## src/rtl/rr_decoder_grant_scheduler.sv

```systemverilog
// Round-robin owner selection for a shared 3-to-8 decoded select resource.
// Presents a registered one-hot grant plus its index; holds it until release or hold timeout.
module rr_decoder_grant_scheduler #(
    parameter int unsigned HOLD_MAX = 15
) (
    input  logic       clk,
    input  logic       rst,
    input  logic [7:0] req,
    input  logic       done,
    output logic [7:0] gnt,
    output logic [2:0] gnt_idx,
    output logic       gnt_valid,
    output logic       timeout
);

    localparam int unsigned TW = $clog2(HOLD_MAX + 1);
    localparam logic [TW-1:0] TMR_LAST = TW'(HOLD_MAX - 1);

    typedef enum logic [1:0] {
        IDLE,
        GRANT,
        RELEASE
    } state_t;

    state_t        state;
    logic [2:0]    ptr;
    logic [TW-1:0] tmr;

    logic [2:0]    winner;
    logic [2:0]    cand;
    logic          found;
    logic          owner_release;
    logic          hold_expired;

    function automatic logic [7:0] decode(input logic [2:0] idx);
        decode = 8'b0000_0001 << idx;
    endfunction

    // First set request scanning upward from ptr, wrapping modulo 8.
    always_comb begin
        winner = ptr;
        cand   = ptr;
        found  = 1'b0;
        for (int unsigned i = 0; i < 8; i++) begin
            cand = ptr + 3'(i);
            if (!found && req[cand]) begin
                winner = cand;
                found  = 1'b1;
            end
        end
    end

    always_comb begin
        owner_release = done || !req[gnt_idx];
        hold_expired  = (tmr == TMR_LAST);
    end

    always_ff @(posedge clk or posedge rst) begin
        if (rst) begin
            state     <= IDLE;
            ptr       <= '0;
            tmr       <= '0;
            gnt       <= '0;
            gnt_idx   <= '0;
            gnt_valid <= 1'b0;
            timeout   <= 1'b0;
        end else begin
            case (state)
                IDLE: begin
                    if (found) begin
                        state     <= GRANT;
                        gnt_idx   <= winner;
                        gnt       <= decode(winner);
                        gnt_valid <= 1'b1;
                        tmr       <= '0;
                    end
                end
                GRANT: begin
                    if (owner_release || hold_expired) begin
                        // An owner release takes precedence over a coincident expiry.
                        state     <= RELEASE;
                        gnt       <= '0;
                        gnt_valid <= 1'b0;
                        timeout   <= !owner_release;
                        ptr       <= gnt_idx + 3'd1;
                    end else begin
                        tmr <= tmr + TW'(1);
                    end
                end
                RELEASE: begin
                    state   <= IDLE;
                    timeout <= 1'b0;
                end
                default: begin
                    state     <= IDLE;
                    gnt       <= '0;
                    gnt_valid <= 1'b0;
                    timeout   <= 1'b0;
                end
            endcase
        end
    end

endmodule

```

## config.mk

```make
export PLATFORM = asap7
export DESIGN_NAME = rr_decoder_grant_scheduler
export DESIGN_NICKNAME = d
export VERILOG_FILES = /design/src/rtl/rr_decoder_grant_scheduler.sv
export SDC_FILE = /design/constraint.sdc
export NUM_CORES = 1
export LEC_CHECK = 0
export BUFFER_PORTS_ARGS = -buffer_cell BUFx2_ASAP7_75t_R
export CAP_MARGIN = 40
export CORE_UTILIZATION = 55
export CORNER = TC
export DETAILED_ROUTE_END_ITERATION = 10
export PLACE_DENSITY_LB_ADDON = 0.15
export RECOVER_POWER = 100
export SYNTH_ARGS = -nofsm -noshare
export SYNTH_HDL_FRONTEND = slang
export SYNTH_SLANG_ARGS = --single-unit
```

## constraint.sdc

```tcl
# times in ps, capacitances in fF
create_clock -name clk -period 821 [get_ports clk]
set_input_delay 164.2 -clock clk [delete_from_list [all_inputs] [get_ports clk]]
set_output_delay 164.2 -clock clk [all_outputs]
set_load 2 [all_outputs]
```

Yosys cells after proc, flatten, opt, wreduce, memory -nomap -nowiden
Index checks and enable logic that the tools add are counted.

word-level totals
  flip-flop bits (word level) = 22
  input bits = 11
  output and inout port bits = 13
  logic and storage cells = 107

cells by class
  $add $sub $neg = 9
  magnitude comparators = 9
  equality and inequality tests = 6
  shift-type cells = 1
  multiplexer cells = 47
  bitwise gates (word level) = 2
  reductions and logical operators = 26

operators by type and width
  operator                                                    number
  less-than comparator 3 x 4 -> 1 bit, second input constant  9
  binary-select mux 1 bit (select 3 bit)                      9
  one-hot mux 8 bit (3 select lines)                          1
  two-way mux 3 bit                                           7
  two-way mux 1 bit                                           20
  two-way mux 8 bit                                           2
  adder 3 bit, second input constant                          4
  logical NOT 1 bit                                           9
  two-way mux 4 bit                                           2
  one-hot mux 4 bit (2 select lines)                          1
  AND reduction 2 bit                                         4
  << shifter 1 x 3 -> 8 bit, first input constant             1
  logical AND 1 bit                                           7
  adder 3 x 1 -> 3 bit, second input constant                 2
  adder 3 x 2 -> 3 bit, second input constant                 2
  != test 2 bit, second input constant                        3
  AND reduction 3 bit                                         2
  adder 4 x 1 -> 4 bit, second input constant                 1
  == test 4 bit, second input constant                        1
  two-way mux 2 bit                                           2
  one-hot mux 2 bit (2 select lines)                          1
  one-hot mux 1 bit (3 select lines)                          1
  == test 2 x 1 -> 1 bit, second input constant               1
  == test 2 bit, second input constant                        1
  other kinds (5)                                             7

Longest topological paths before layout
Gate-level depths: netlist (run 1).

  depth in word-level cells = 27
  mapped depth = 13
  gate-level depth less buffers = 10

Least setup slack after synthesis (run 1)
Ideal clock, no wire load.

  kind = input to register
  start = input req[5]
  end = register gnt[0]
  setup time = 22.9 ps
  arrival time = 457.2 ps
  data required time = 798.1 ps
  path slack = 340.9 ps
  stages = 10
  path buffers = 0
  path through = AND2x2 -> AO211x2 -> AND3x2 -> AOI221x1 -> OA211x2 -> AO21x1 -> OAI22x1 -> AO21x1 -> AND3x1 -> AO32x1

between the ends
  word-level cells in the longest chain between the ends = 27
  elaborated cells on any way between the ends = 56
  those cells by class = eq/ne (2); shift (1); mux (35); reduce/logical (18)

RTL lines
  element                                  RTL line  RTL
  start: declaration                       8         input logic [7:0] req,
  binary-select mux 1 bit (select 3 bit)   46        if (!found && req[cand]) begin
  two-way mux 1 bit (not written as such)  46
  two-way mux 1 bit                        46
  logical NOT 1 bit                        46
  logical AND 1 bit                        46
  two-way mux 1 bit                        46
  logical NOT 1 bit                        46
  logical AND 1 bit                        46
  (+11 left out)                           -
  logical AND 1 bit                        46
  two-way mux 1 bit                        46
  logical NOT 1 bit                        46
  logical AND 1 bit                        46
  two-way mux 3 bit                        46
  << shifter 1 x 3 -> 8 bit                36        decode = 8'b0000_0001 << idx;
  two-way mux 8 bit                        70        if (found) begin
  one-hot mux 8 bit (3 select lines)       68        case (state)
  end signal: assignment                   73        gnt <= decode(winner);
  end: declaration                         10        output logic [7:0] gnt,

Several ways; a longest one is shown, not always the timed one. The select of a mux whose other input is x is not followed.
A chain may end at the register's enable or synchronous reset.

Worst setup path after layout (run 1)
  start = register ptr[1]
  end = register gnt[3]

between the ends
  word-level cells in the longest chain between the ends = 27
  elaborated cells on any way between the ends = 57
  those cells by class = add/sub (7); eq/ne (1); shift (1); mux (33); reduce/logical (15)

RTL lines
  element                                                        RTL line  RTL
  start: declaration                                             26        logic [2:0] ptr;
  start signal: assignment                                       85        ptr <= gnt_idx + 3'd1;
  branches (longest 27 deep; another with adder 3 x 1 -> 3 bit)  -

Several ways; the timed one is not identified. The select of a mux whose other input is x is not followed.

==> results of run 1 <==
## stage by stage
step	setup WS, ps	cell area [µm²]
2_1_floorplan	341	31.9
3_3_place_gp	288	34.1
3_5_place_dp	284	34.1
4_1_cts	278	34.4
5_1_grt	203	34.3
6_report	225	34.3
## registers in the layout, indices dropped and copies added (netlist names)
name and count:
gnt_valid 1, gnt 8, gnt_idx 3, timeout 1, state 2, ptr 3, tmr 4
## worst reg2reg max path, delay by kind of cell, from the launching register on
| family | cells | stage delay (ps) |
|---|---|---|
| compound gates | 5 | 207 |
| buf+inv | 2 | 125 |
| flops | 1 | 141 |
| simple gates | 3 | 108 |
## metal layers
layer  routed length [µm]  share of wire, %  up-vias  GRT usage (%)
M1                      -                 -      920              -
M2                    232                40     1270           19.2
M3                    281                49      117           16.8
M4                     53               9.2        9           2.53
M5                      7               1.2        0          0.672
M6                      0                 0        0              0
M7                      0                 0        -              0
## area by class of cell
type / count / area share (%)
clock buffers: 3 / 0.638
clock inverters: 1 / 0.213
inverters: 34 / 4.34
multi-input cells: 180 / 58.2
flip-flops and latches: 22 / 24.3
well taps: 54 / 4.59
tie cells: 22 / 2.81
repair buffers: 23 / 4.89
## synthesized netlist by cell type, drive strengths merged
cell type  instances  area, µm²
OA21              13       1.33
AND2              22       1.98
INV               34       1.55
OAI21              4      0.467
AO31               2      0.467
OR3               17       1.49
AND5               3      0.350
NOR2              10      0.991
OA211             14       1.63
AO211              5       1.17
AOI22              3      0.437
NAND3              1      0.160
OR5                1      0.117
XNOR2              7       1.14
AOI211             3      0.525
AND4               3      0.321
BUF               10       1.08
TIEHI              1     0.0437
AOI221             1      0.204
OR2                3      0.262
XOR2               2      0.321
OA22               1      0.146
AO22               7      0.948
AOI21              4      0.467
OAI22              2      0.292
OR4                2      0.204
NAND2             27       2.36
AND3               7      0.627
AO21              10      0.875
DFFASRHQN         22       8.34
AO32               6      0.700
## worst max-delay path by stage
stage / start / end / slack [ps] / cells past startpoint
floorplan: req[5] / gnt[0] / 341 / 10
finish: ptr[1] / gnt[3] / 225 / 10
global route: ptr[1] / gnt[3] / 203 / 10
CTS: ptr[1] / gnt[3] / 278 / 10
detailed placement: req[1] / gnt[1] / 284 / 11
global placement: ptr[1] / gnt[5] / 288 / 10
## logic make-up after synthesis
family,count (synthesis),synth area share (%)
AOI/OAI and AO/OA,75,31.2
xor gates and xnor gates,9,4.71
buffers and inverters,44,8.47
DFF,22,26.9
other,1,0.141
and+or+nand+nor,96,28.6
==> impl_metrics.ini, run 1 <==
[clock_tree]
cts_tree = built
cts_inserted_buffers = 3
clock-sinks = 22
htree_levels = 1
clock_path_buffers = 2
post-cts-setup-buffer-count = 0
clk_latency_ps = 49
cts_root_buf = BUFx2
post_cts_resized = 0
cts_hold_buffers = 0
cts.clk_slew.worst_paths_ps = 39

[synth]
synth-seq-area-share_pct = 26.9
synth_cell_type_count = 42
ys_warn_count = 1
synth-seq-cells = 22
synth_area_um2 = 31.0
syn_inst = 247
syn_area_per_cell_um2 = 0.125

[sta]
setup_viol_count_final = 0
skew_ps = 4.39
fin_crit_ps = 596
hold_viol_final = 0
slew_viol_final = 0
rsz0062_at_grt = false
whs_ps = 60.7
fmax_mhz = 1680
finalCritPeriodShare_pct = 72.7
maxSlewHeadroom_pct = 35.7
worst-slew-pin-transition_ps = 206
fin_setup_tns_ps = 0

[setup_path]
r2r_slack_ps = 225
r2r-start = ptr[1]
crit_path_cell_trace = INVx1 > AO211x2 > AND3x1 > AOI221x1 > AND5x1 > AO21x1 > INVx1 > AOI21x1 > NOR2x2 > AO32x1
crit_path_start_kind = flip-flop
crit_type = flip-flop to flip-flop
critPathSlowestCell = DFFASRHQNx1
r2r-end = gnt[3]
r2r_cells = 10
arrival_ps = 629
path_delay_family = compound AO/OA/AOI/OAI gates
path_buf_inv = 2
crit_path_end_kind = flip-flop
crit_required_ps = 853
cp_common_cell = INVx1
worstPathMaxFanout = 27
cpPeakStageDelay_ps = 141

[placed_design]
io_buffers = 23
hpwl_um = 466
finalWeightedCongestion = 0.555
dp.cells = 335

[global_route]
grt_pass1_wl_um = 962
grt_usage_pct = 8.11
gr-total-overflow = 0
grt_max_degree = 28
grt_pass1_vias = 2165

[die]
start_util_pct = 57.0
dieHeight_um = 9.51
rows = 27
io_pins = 24
dieArea_um2 = 90.3
die_w_um = 9.51
coreArea_um2 = 54.3

[min_path]
whs_path_depth = 1
min-delay-start = gnt_valid
min_to = gnt_valid
hp-class = flip-flop to flip-flop

[finish]
multi_input_area_um2 = 19.9
final_common_cell = INVx1
layout-drive-gt1-share_pct = 34.7
fin_util_pct = 63.1
most-common-layout-cells = INVx1 (34), NAND2x1 (27), BUFx2 (26)
ff_latch_area_um2 = 8.34
num-fill-cells = 347
area_delta_synth_final_pct = 10.6
antenna_cells = 0
nets = 297
final_cells = 339

[route]
vias_per_cell = 6.83
drt-pass1-iter-count = 2
routed_wl_um = 575
via_count = 2316
drt-initial-drc-count = 36
drcViolationCount = 0
wire_per_inst_um = 1.70
postRouteAntennaNets = 0

[flow_run]
cap_violations = 0

[run_status]
status = finished, final reports clean
Power of run 1 is not shown: default switching activity piles up to over one toggle a cycle in this logic, so the estimate is an artifact.
==> run 2: changes to the inputs <==
--- a/config.mk
+++ b/config.mk
@@ -7,7 +7,7 @@
 export LEC_CHECK = 0
 export BUFFER_PORTS_ARGS = -buffer_cell BUFx2_ASAP7_75t_R
 export CAP_MARGIN = 40
-export CORE_UTILIZATION = 55
+export CORE_UTILIZATION = 54
 export CORNER = TC
 export DETAILED_ROUTE_END_ITERATION = 10
 export PLACE_DENSITY_LB_ADDON = 0.15
==> constraint.sdc (replaced) <==
# times in ps, capacitances in fF
create_clock -name clk -period 536 [get_ports clk]
set_input_delay 107.2 -clock clk [delete_from_list [all_inputs] [get_ports clk]]
set_output_delay 107.2 -clock clk [all_outputs]
set_load 2 [all_outputs]
==> impl_metrics.ini, run 2 (synthesis results as in run 1) <==
[run_status]
status = finished, final reports clean

[placed_design]
dpl-instance-area_um2 = 34.3
io_buffers = 23
finalWeightedCongestion = 0.542
hpwl_um = 460
dp.cells = 338

[die]
io_pins = 24
rows = 27
coreArea_um2 = 54.7
dieArea_um2 = 91.7
start_util_pct = 56.6
dieHeight_um = 9.57
die_w_um = 9.57

[sta]
skew_ps = 5.12
setup_viol_count_final = 0
slew_viol_final = 0
rsz0062_at_grt = false
fin_crit_ps = 493
hold_viol_final = 0
finalCritPeriodShare_pct = 91.9
fmax_mhz = 2030
maxSlewHeadroom_pct = 42.9
fin_setup_tns_ps = 0
worst-slew-pin-transition_ps = 183

[finish]
antenna_cells = 0
final_cells = 341
final_common_cell = INVx1
final_area_um2 = 34.5
nets = 300
num-fill-cells = 326
layout-drive-gt1-share_pct = 35.5
reg.largest.list = gnt (8), tmr (4)
largest_reg_flops = 8
regMostFlops = gnt
most-common-layout-cells = INVx1 (33), NAND2x1 (27), BUFx2 (26)
area_delta_synth_final_pct = 11.4

[global_route]
grt_pass1_vias = 2104
grt_usage_pct = 8.07
gr-total-overflow = 0
grt_pass1_wl_um = 952
grt_max_degree = 28

[clock_tree]
clk_latency_ps = 48
clock_path_buffers = 2
cts_hold_buffers = 0
cts.clk_slew.worst_paths_ps = 36
post_cts_resized = 0
cts_root_buf = BUFx2
clock-sinks = 22
post-cts-setup-buffer-count = 0
cts_tree = built
htree_levels = 1
cts_inserted_buffers = 3

[route]
wire_per_inst_um = 1.68
postRouteAntennaNets = 0
drt-initial-drc-count = 26
drcViolationCount = 0
vias_per_cell = 6.87
routed_wl_um = 572
via_count = 2343
drt-pass1-iter-count = 3

[min_path]
hp-class = flip-flop to flip-flop

[flow_run]
cap_violations = 0

[setup_path]
crit_path_end_kind = flip-flop
worstPathMaxFanout = 27
crit_required_ps = 567
crit_path_start_kind = flip-flop
arrival_ps = 524
crit_type = flip-flop to flip-flop
-- run 2: changes by cell type in the layout (fill, tap and decap cells not counted) --
cell and change:
INVx4 +1, INVx1 -1, INVx3 -1, BUFx3 +3
-- run 2: path summary, 6_finish.rpt --
kind | startpoint | end | slack (ps) | depth (start not counted)
setup / recovery | ptr[1] | gnt[3] | 43 | 11
hold / removal | gnt_valid | gnt_valid | 60 | 1
setup reg to reg | ptr[1] | gnt[3] | 43 | 11
hold reg to reg | gnt_valid | gnt_valid | 60 | 1
max in group asynchronous | rst | state[1] | 404 | 2
min in group asynchronous | rst | gnt[4] | 99 | 2
-- run 2: worst max-delay path, cell delays in order, from the launching register on --
cell and delay [ps]:
DFFASRHQNx1 61, BUFx3 43, INVx1 46, AO211x2 49, AND3x1 34, AOI221x1 42, AND5x1 50, AO21x1 47
INVx4 23, AOI21x1 29, NOR2x2 21, AO32x1 27
-- run 2: area by class of cell --
cell class | count | area (µm²) | area share (%)
Multi-Input combinational cell | 180 | 19.9 | 57.8
Sequential cell | 22 | 8.34 | 24.2
Timing Repair Buffer | 26 | 1.94 | 5.62
Tap cell | 54 | 1.57 | 4.56
Inverter | 34 | 1.53 | 4.44
Tie cell | 22 | 0.962 | 2.79
Clock buffer | 3 | 0.219 | 0.634
-- run 2: routing by layer --
metal,part of all wire [%],track usage (%),routed length [µm]
M3,49,16.2,279
M7,0,0,0
M4,12,2.94,69
M6,0,0,0
M2,38,19.0,218
M5,0.87,0.864,5
-- run 2: per-stage QoR --
| step | util [%] | hold WS (ps) | setup WS, ps |
|---|---|---|---|
| 2_1_floorplan | - | 58.5 | 113 |
| 3_3_place_gp | 62.7 | 61.4 | 66.4 |
| 3_5_place_dp | 62.7 | 61.6 | 59.1 |
| 4_1_cts | 63.1 | 60.0 | 57.1 |
| 5_1_grt | 63.1 | 63.0 | 23.5 |
| 6_report | 63.1 | 60.1 | 43.2 |
Power of run 2 is left out for the same reason.
==> run 3: changes to the inputs <==
--- a/config.mk
+++ b/config.mk
@@ -5,9 +5,10 @@
 export SDC_FILE = /design/constraint.sdc
 export NUM_CORES = 1
 export LEC_CHECK = 0
+export ABC_AREA = 1
 export BUFFER_PORTS_ARGS = -buffer_cell BUFx2_ASAP7_75t_R
 export CAP_MARGIN = 40
-export CORE_UTILIZATION = 54
+export CORE_UTILIZATION = 55
 export CORNER = TC
 export DETAILED_ROUTE_END_ITERATION = 10
 export PLACE_DENSITY_LB_ADDON = 0.15
==> impl_metrics.ini, run 3 <==
[synth]
syn_area_per_cell_um2 = 0.120
synth_ff_type = DFFASRHQNx1
synth_cell_type_count = 34
yosys.area_share.simple_pct = 33.7
syn_inst = 284
synth_most_common_cell = INVx1
synthTopCellsByArea = DFFASRHQNx1 (24%), OAI21x1 (9.2%), NAND2x1 (9.0%)
synth-seq-cells = 22
yosysTopAreaCell = DFFASRHQNx1
synth_compound_area_share_pct = 24.7
synth_comb_area_leader = simple AND/OR/NAND/NOR gates
async_reset_ff_share_pct = 100
yosysTopAreaCellShare_pct = 24.4
synth_top_cells_by_count = INVx1 (54), NAND2x1 (35), OAI21x1 (27), NOR2x1 (26)
synth-xor-area-share_pct = 5.20
synthAdderAreaFrac_pct = 0
ys_warn_count = 1
synth-seq-area-share_pct = 24.4
synth_area_um2 = 34.2

[route]
vias_per_cell = 5.97
postRouteAntennaNets = 0
wire_per_inst_um = 1.41
via_count = 2293
drt-initial-drc-count = 22
drcViolationCount = 0
drt-pass1-iter-count = 2
routed_wl_um = 541

[setup_path]
crit_required_ps = 582
critPathSlowestCell = DFFASRHQNx1
crit_path_cell_trace = XNOR2x1 > AO21x1 > INVx1 > NOR2x2 > AOI21x1 > INVx3 > NOR3x2 > NAND3x1 > NOR2x1 > AOI21x1 > NAND2x2 > NOR2x1 > NAND2x1 > OAI21x1
crit_path_end_kind = flip-flop
crit_path_start_kind = flip-flop
worstPathMaxFanout = 11
crit_type = flip-flop to flip-flop
cpPeakStageDelay_ps = 107
startpoint = ptr[1]
arrival_ps = 536
r2r-start = ptr[1]

[clock_tree]
post_cts_resized = 0
cts_hold_buffers = 0
clock-sinks = 22
post-cts-setup-buffer-count = 0
clk_latency_ps = 48
htree_levels = 1
cts_root_buf = BUFx2
cts.clk_slew.worst_paths_ps = 38
clock_path_buffers = 2
cts_tree = built
cts_inserted_buffers = 3

[die]
dieHeight_um = 9.88
io_pins = 24
rows = 28
dieArea_um2 = 97.7
coreArea_um2 = 59.2
start_util_pct = 57.7
die_w_um = 9.88

[placed_design]
finalWeightedCongestion = 0.536
hpwl_um = 469
io_buffers = 23

[global_route]
grt_max_degree = 24
grt_pass1_vias = 2185
grt_pass1_wl_um = 957
grt_usage_pct = 7.30
gr-total-overflow = 0

[sta]
worst-slew-pin-transition_ps = 185
skew_ps = 4.48
fin_crit_ps = 490
fmax_mhz = 2040
hold_viol_final = 0
setup_viol_count_final = 0
rsz0062_at_grt = false
maxSlewHeadroom_pct = 42.2
fin_setup_tns_ps = 0
finalCritPeriodShare_pct = 91.4
slew_viol_final = 0

[run_status]
status = finished, final reports clean

[finish]
largest_reg_flops = 8
most-common-layout-cells = INVx1 (55), NAND2x1 (37), OAI21x1 (27)
nets = 340
area_delta_synth_final_pct = 9.00
regMostFlops = gnt
antenna_cells = 0
layout-drive-gt1-share_pct = 26.2
final_common_cell = INVx1
reg.largest.list = gnt (8), tmr (4)

[min_path]
hp-class = flip-flop to flip-flop
min-delay-start = gnt_idx[2]

[flow_run]
cap_violations = 0
==> run 3: worst paths after layout <==
| check | endpoint | slack, ps | cells after the start |
|---|---|---|---|
| max | gnt[2] | 46 | 14 |
| min | gnt_idx[2] | 61 | 1 |
| max reg2reg | gnt[2] | 46 | 14 |
| min reg2reg | gnt_idx[2] | 61 | 1 |
| max in group asynchronous | tmr[0] | 405 | 2 |
| min in group asynchronous | gnt[2] | 97 | 2 |
==> run 3: metrics by stage <==
stage,setup WS [ps],util [%],hold slack (ps),std cells,area [µm²]
floorplan,104,-,57.2,305,35.1
global placement,68.2,63.0,62.6,380,37.3
detailed placement,59.1,63.0,62.2,380,37.3
CTS,65.2,63.7,60.6,384,37.7
global route,21.7,62.9,61.5,384,37.3
finish,45.8,62.9,60.5,384,37.3
==> run 3: kinds of logic after synthesis <==
group                  after synthesis
AO/OA/AOI/OAI                       76
XOR/XNOR                            11
buffers and inverters               65
flip-flops                          22
other                                1
AND/OR/NAND/NOR                    109
==> run 3: critical path, delay by kind of cell, from the launching register on <==
family,cells,cell delay (ps)
and+or+nand+nor,7,190
buffers and inverters,2,42
DFF,1,107
xor gates and xnor gates,1,50
AOI/OAI and AO/OA,4,93
==> run 3: area by class of cell <==
type	instances	area, µm²
clock buffer	4	0.394
inverter	58	2.60
tie	22	0.962
multi-input combinational	196	21.3
fill	366	21.9
sequential	22	8.34
timing repair buffer	26	2.00
tap	56	1.63
==> run 3: metal layers <==
layer  vias to the layer above  wire (µm)  global-route usage (%)
M7                           -          0                       0
M1                         948          -                       -
M2                        1245        227                    17.5
M3                          87        265                    14.6
M5                           0          8                   0.904
M6                           0          0                       0
M4                          13         39                    2.32
Power of run 3 is left out for the same reason.
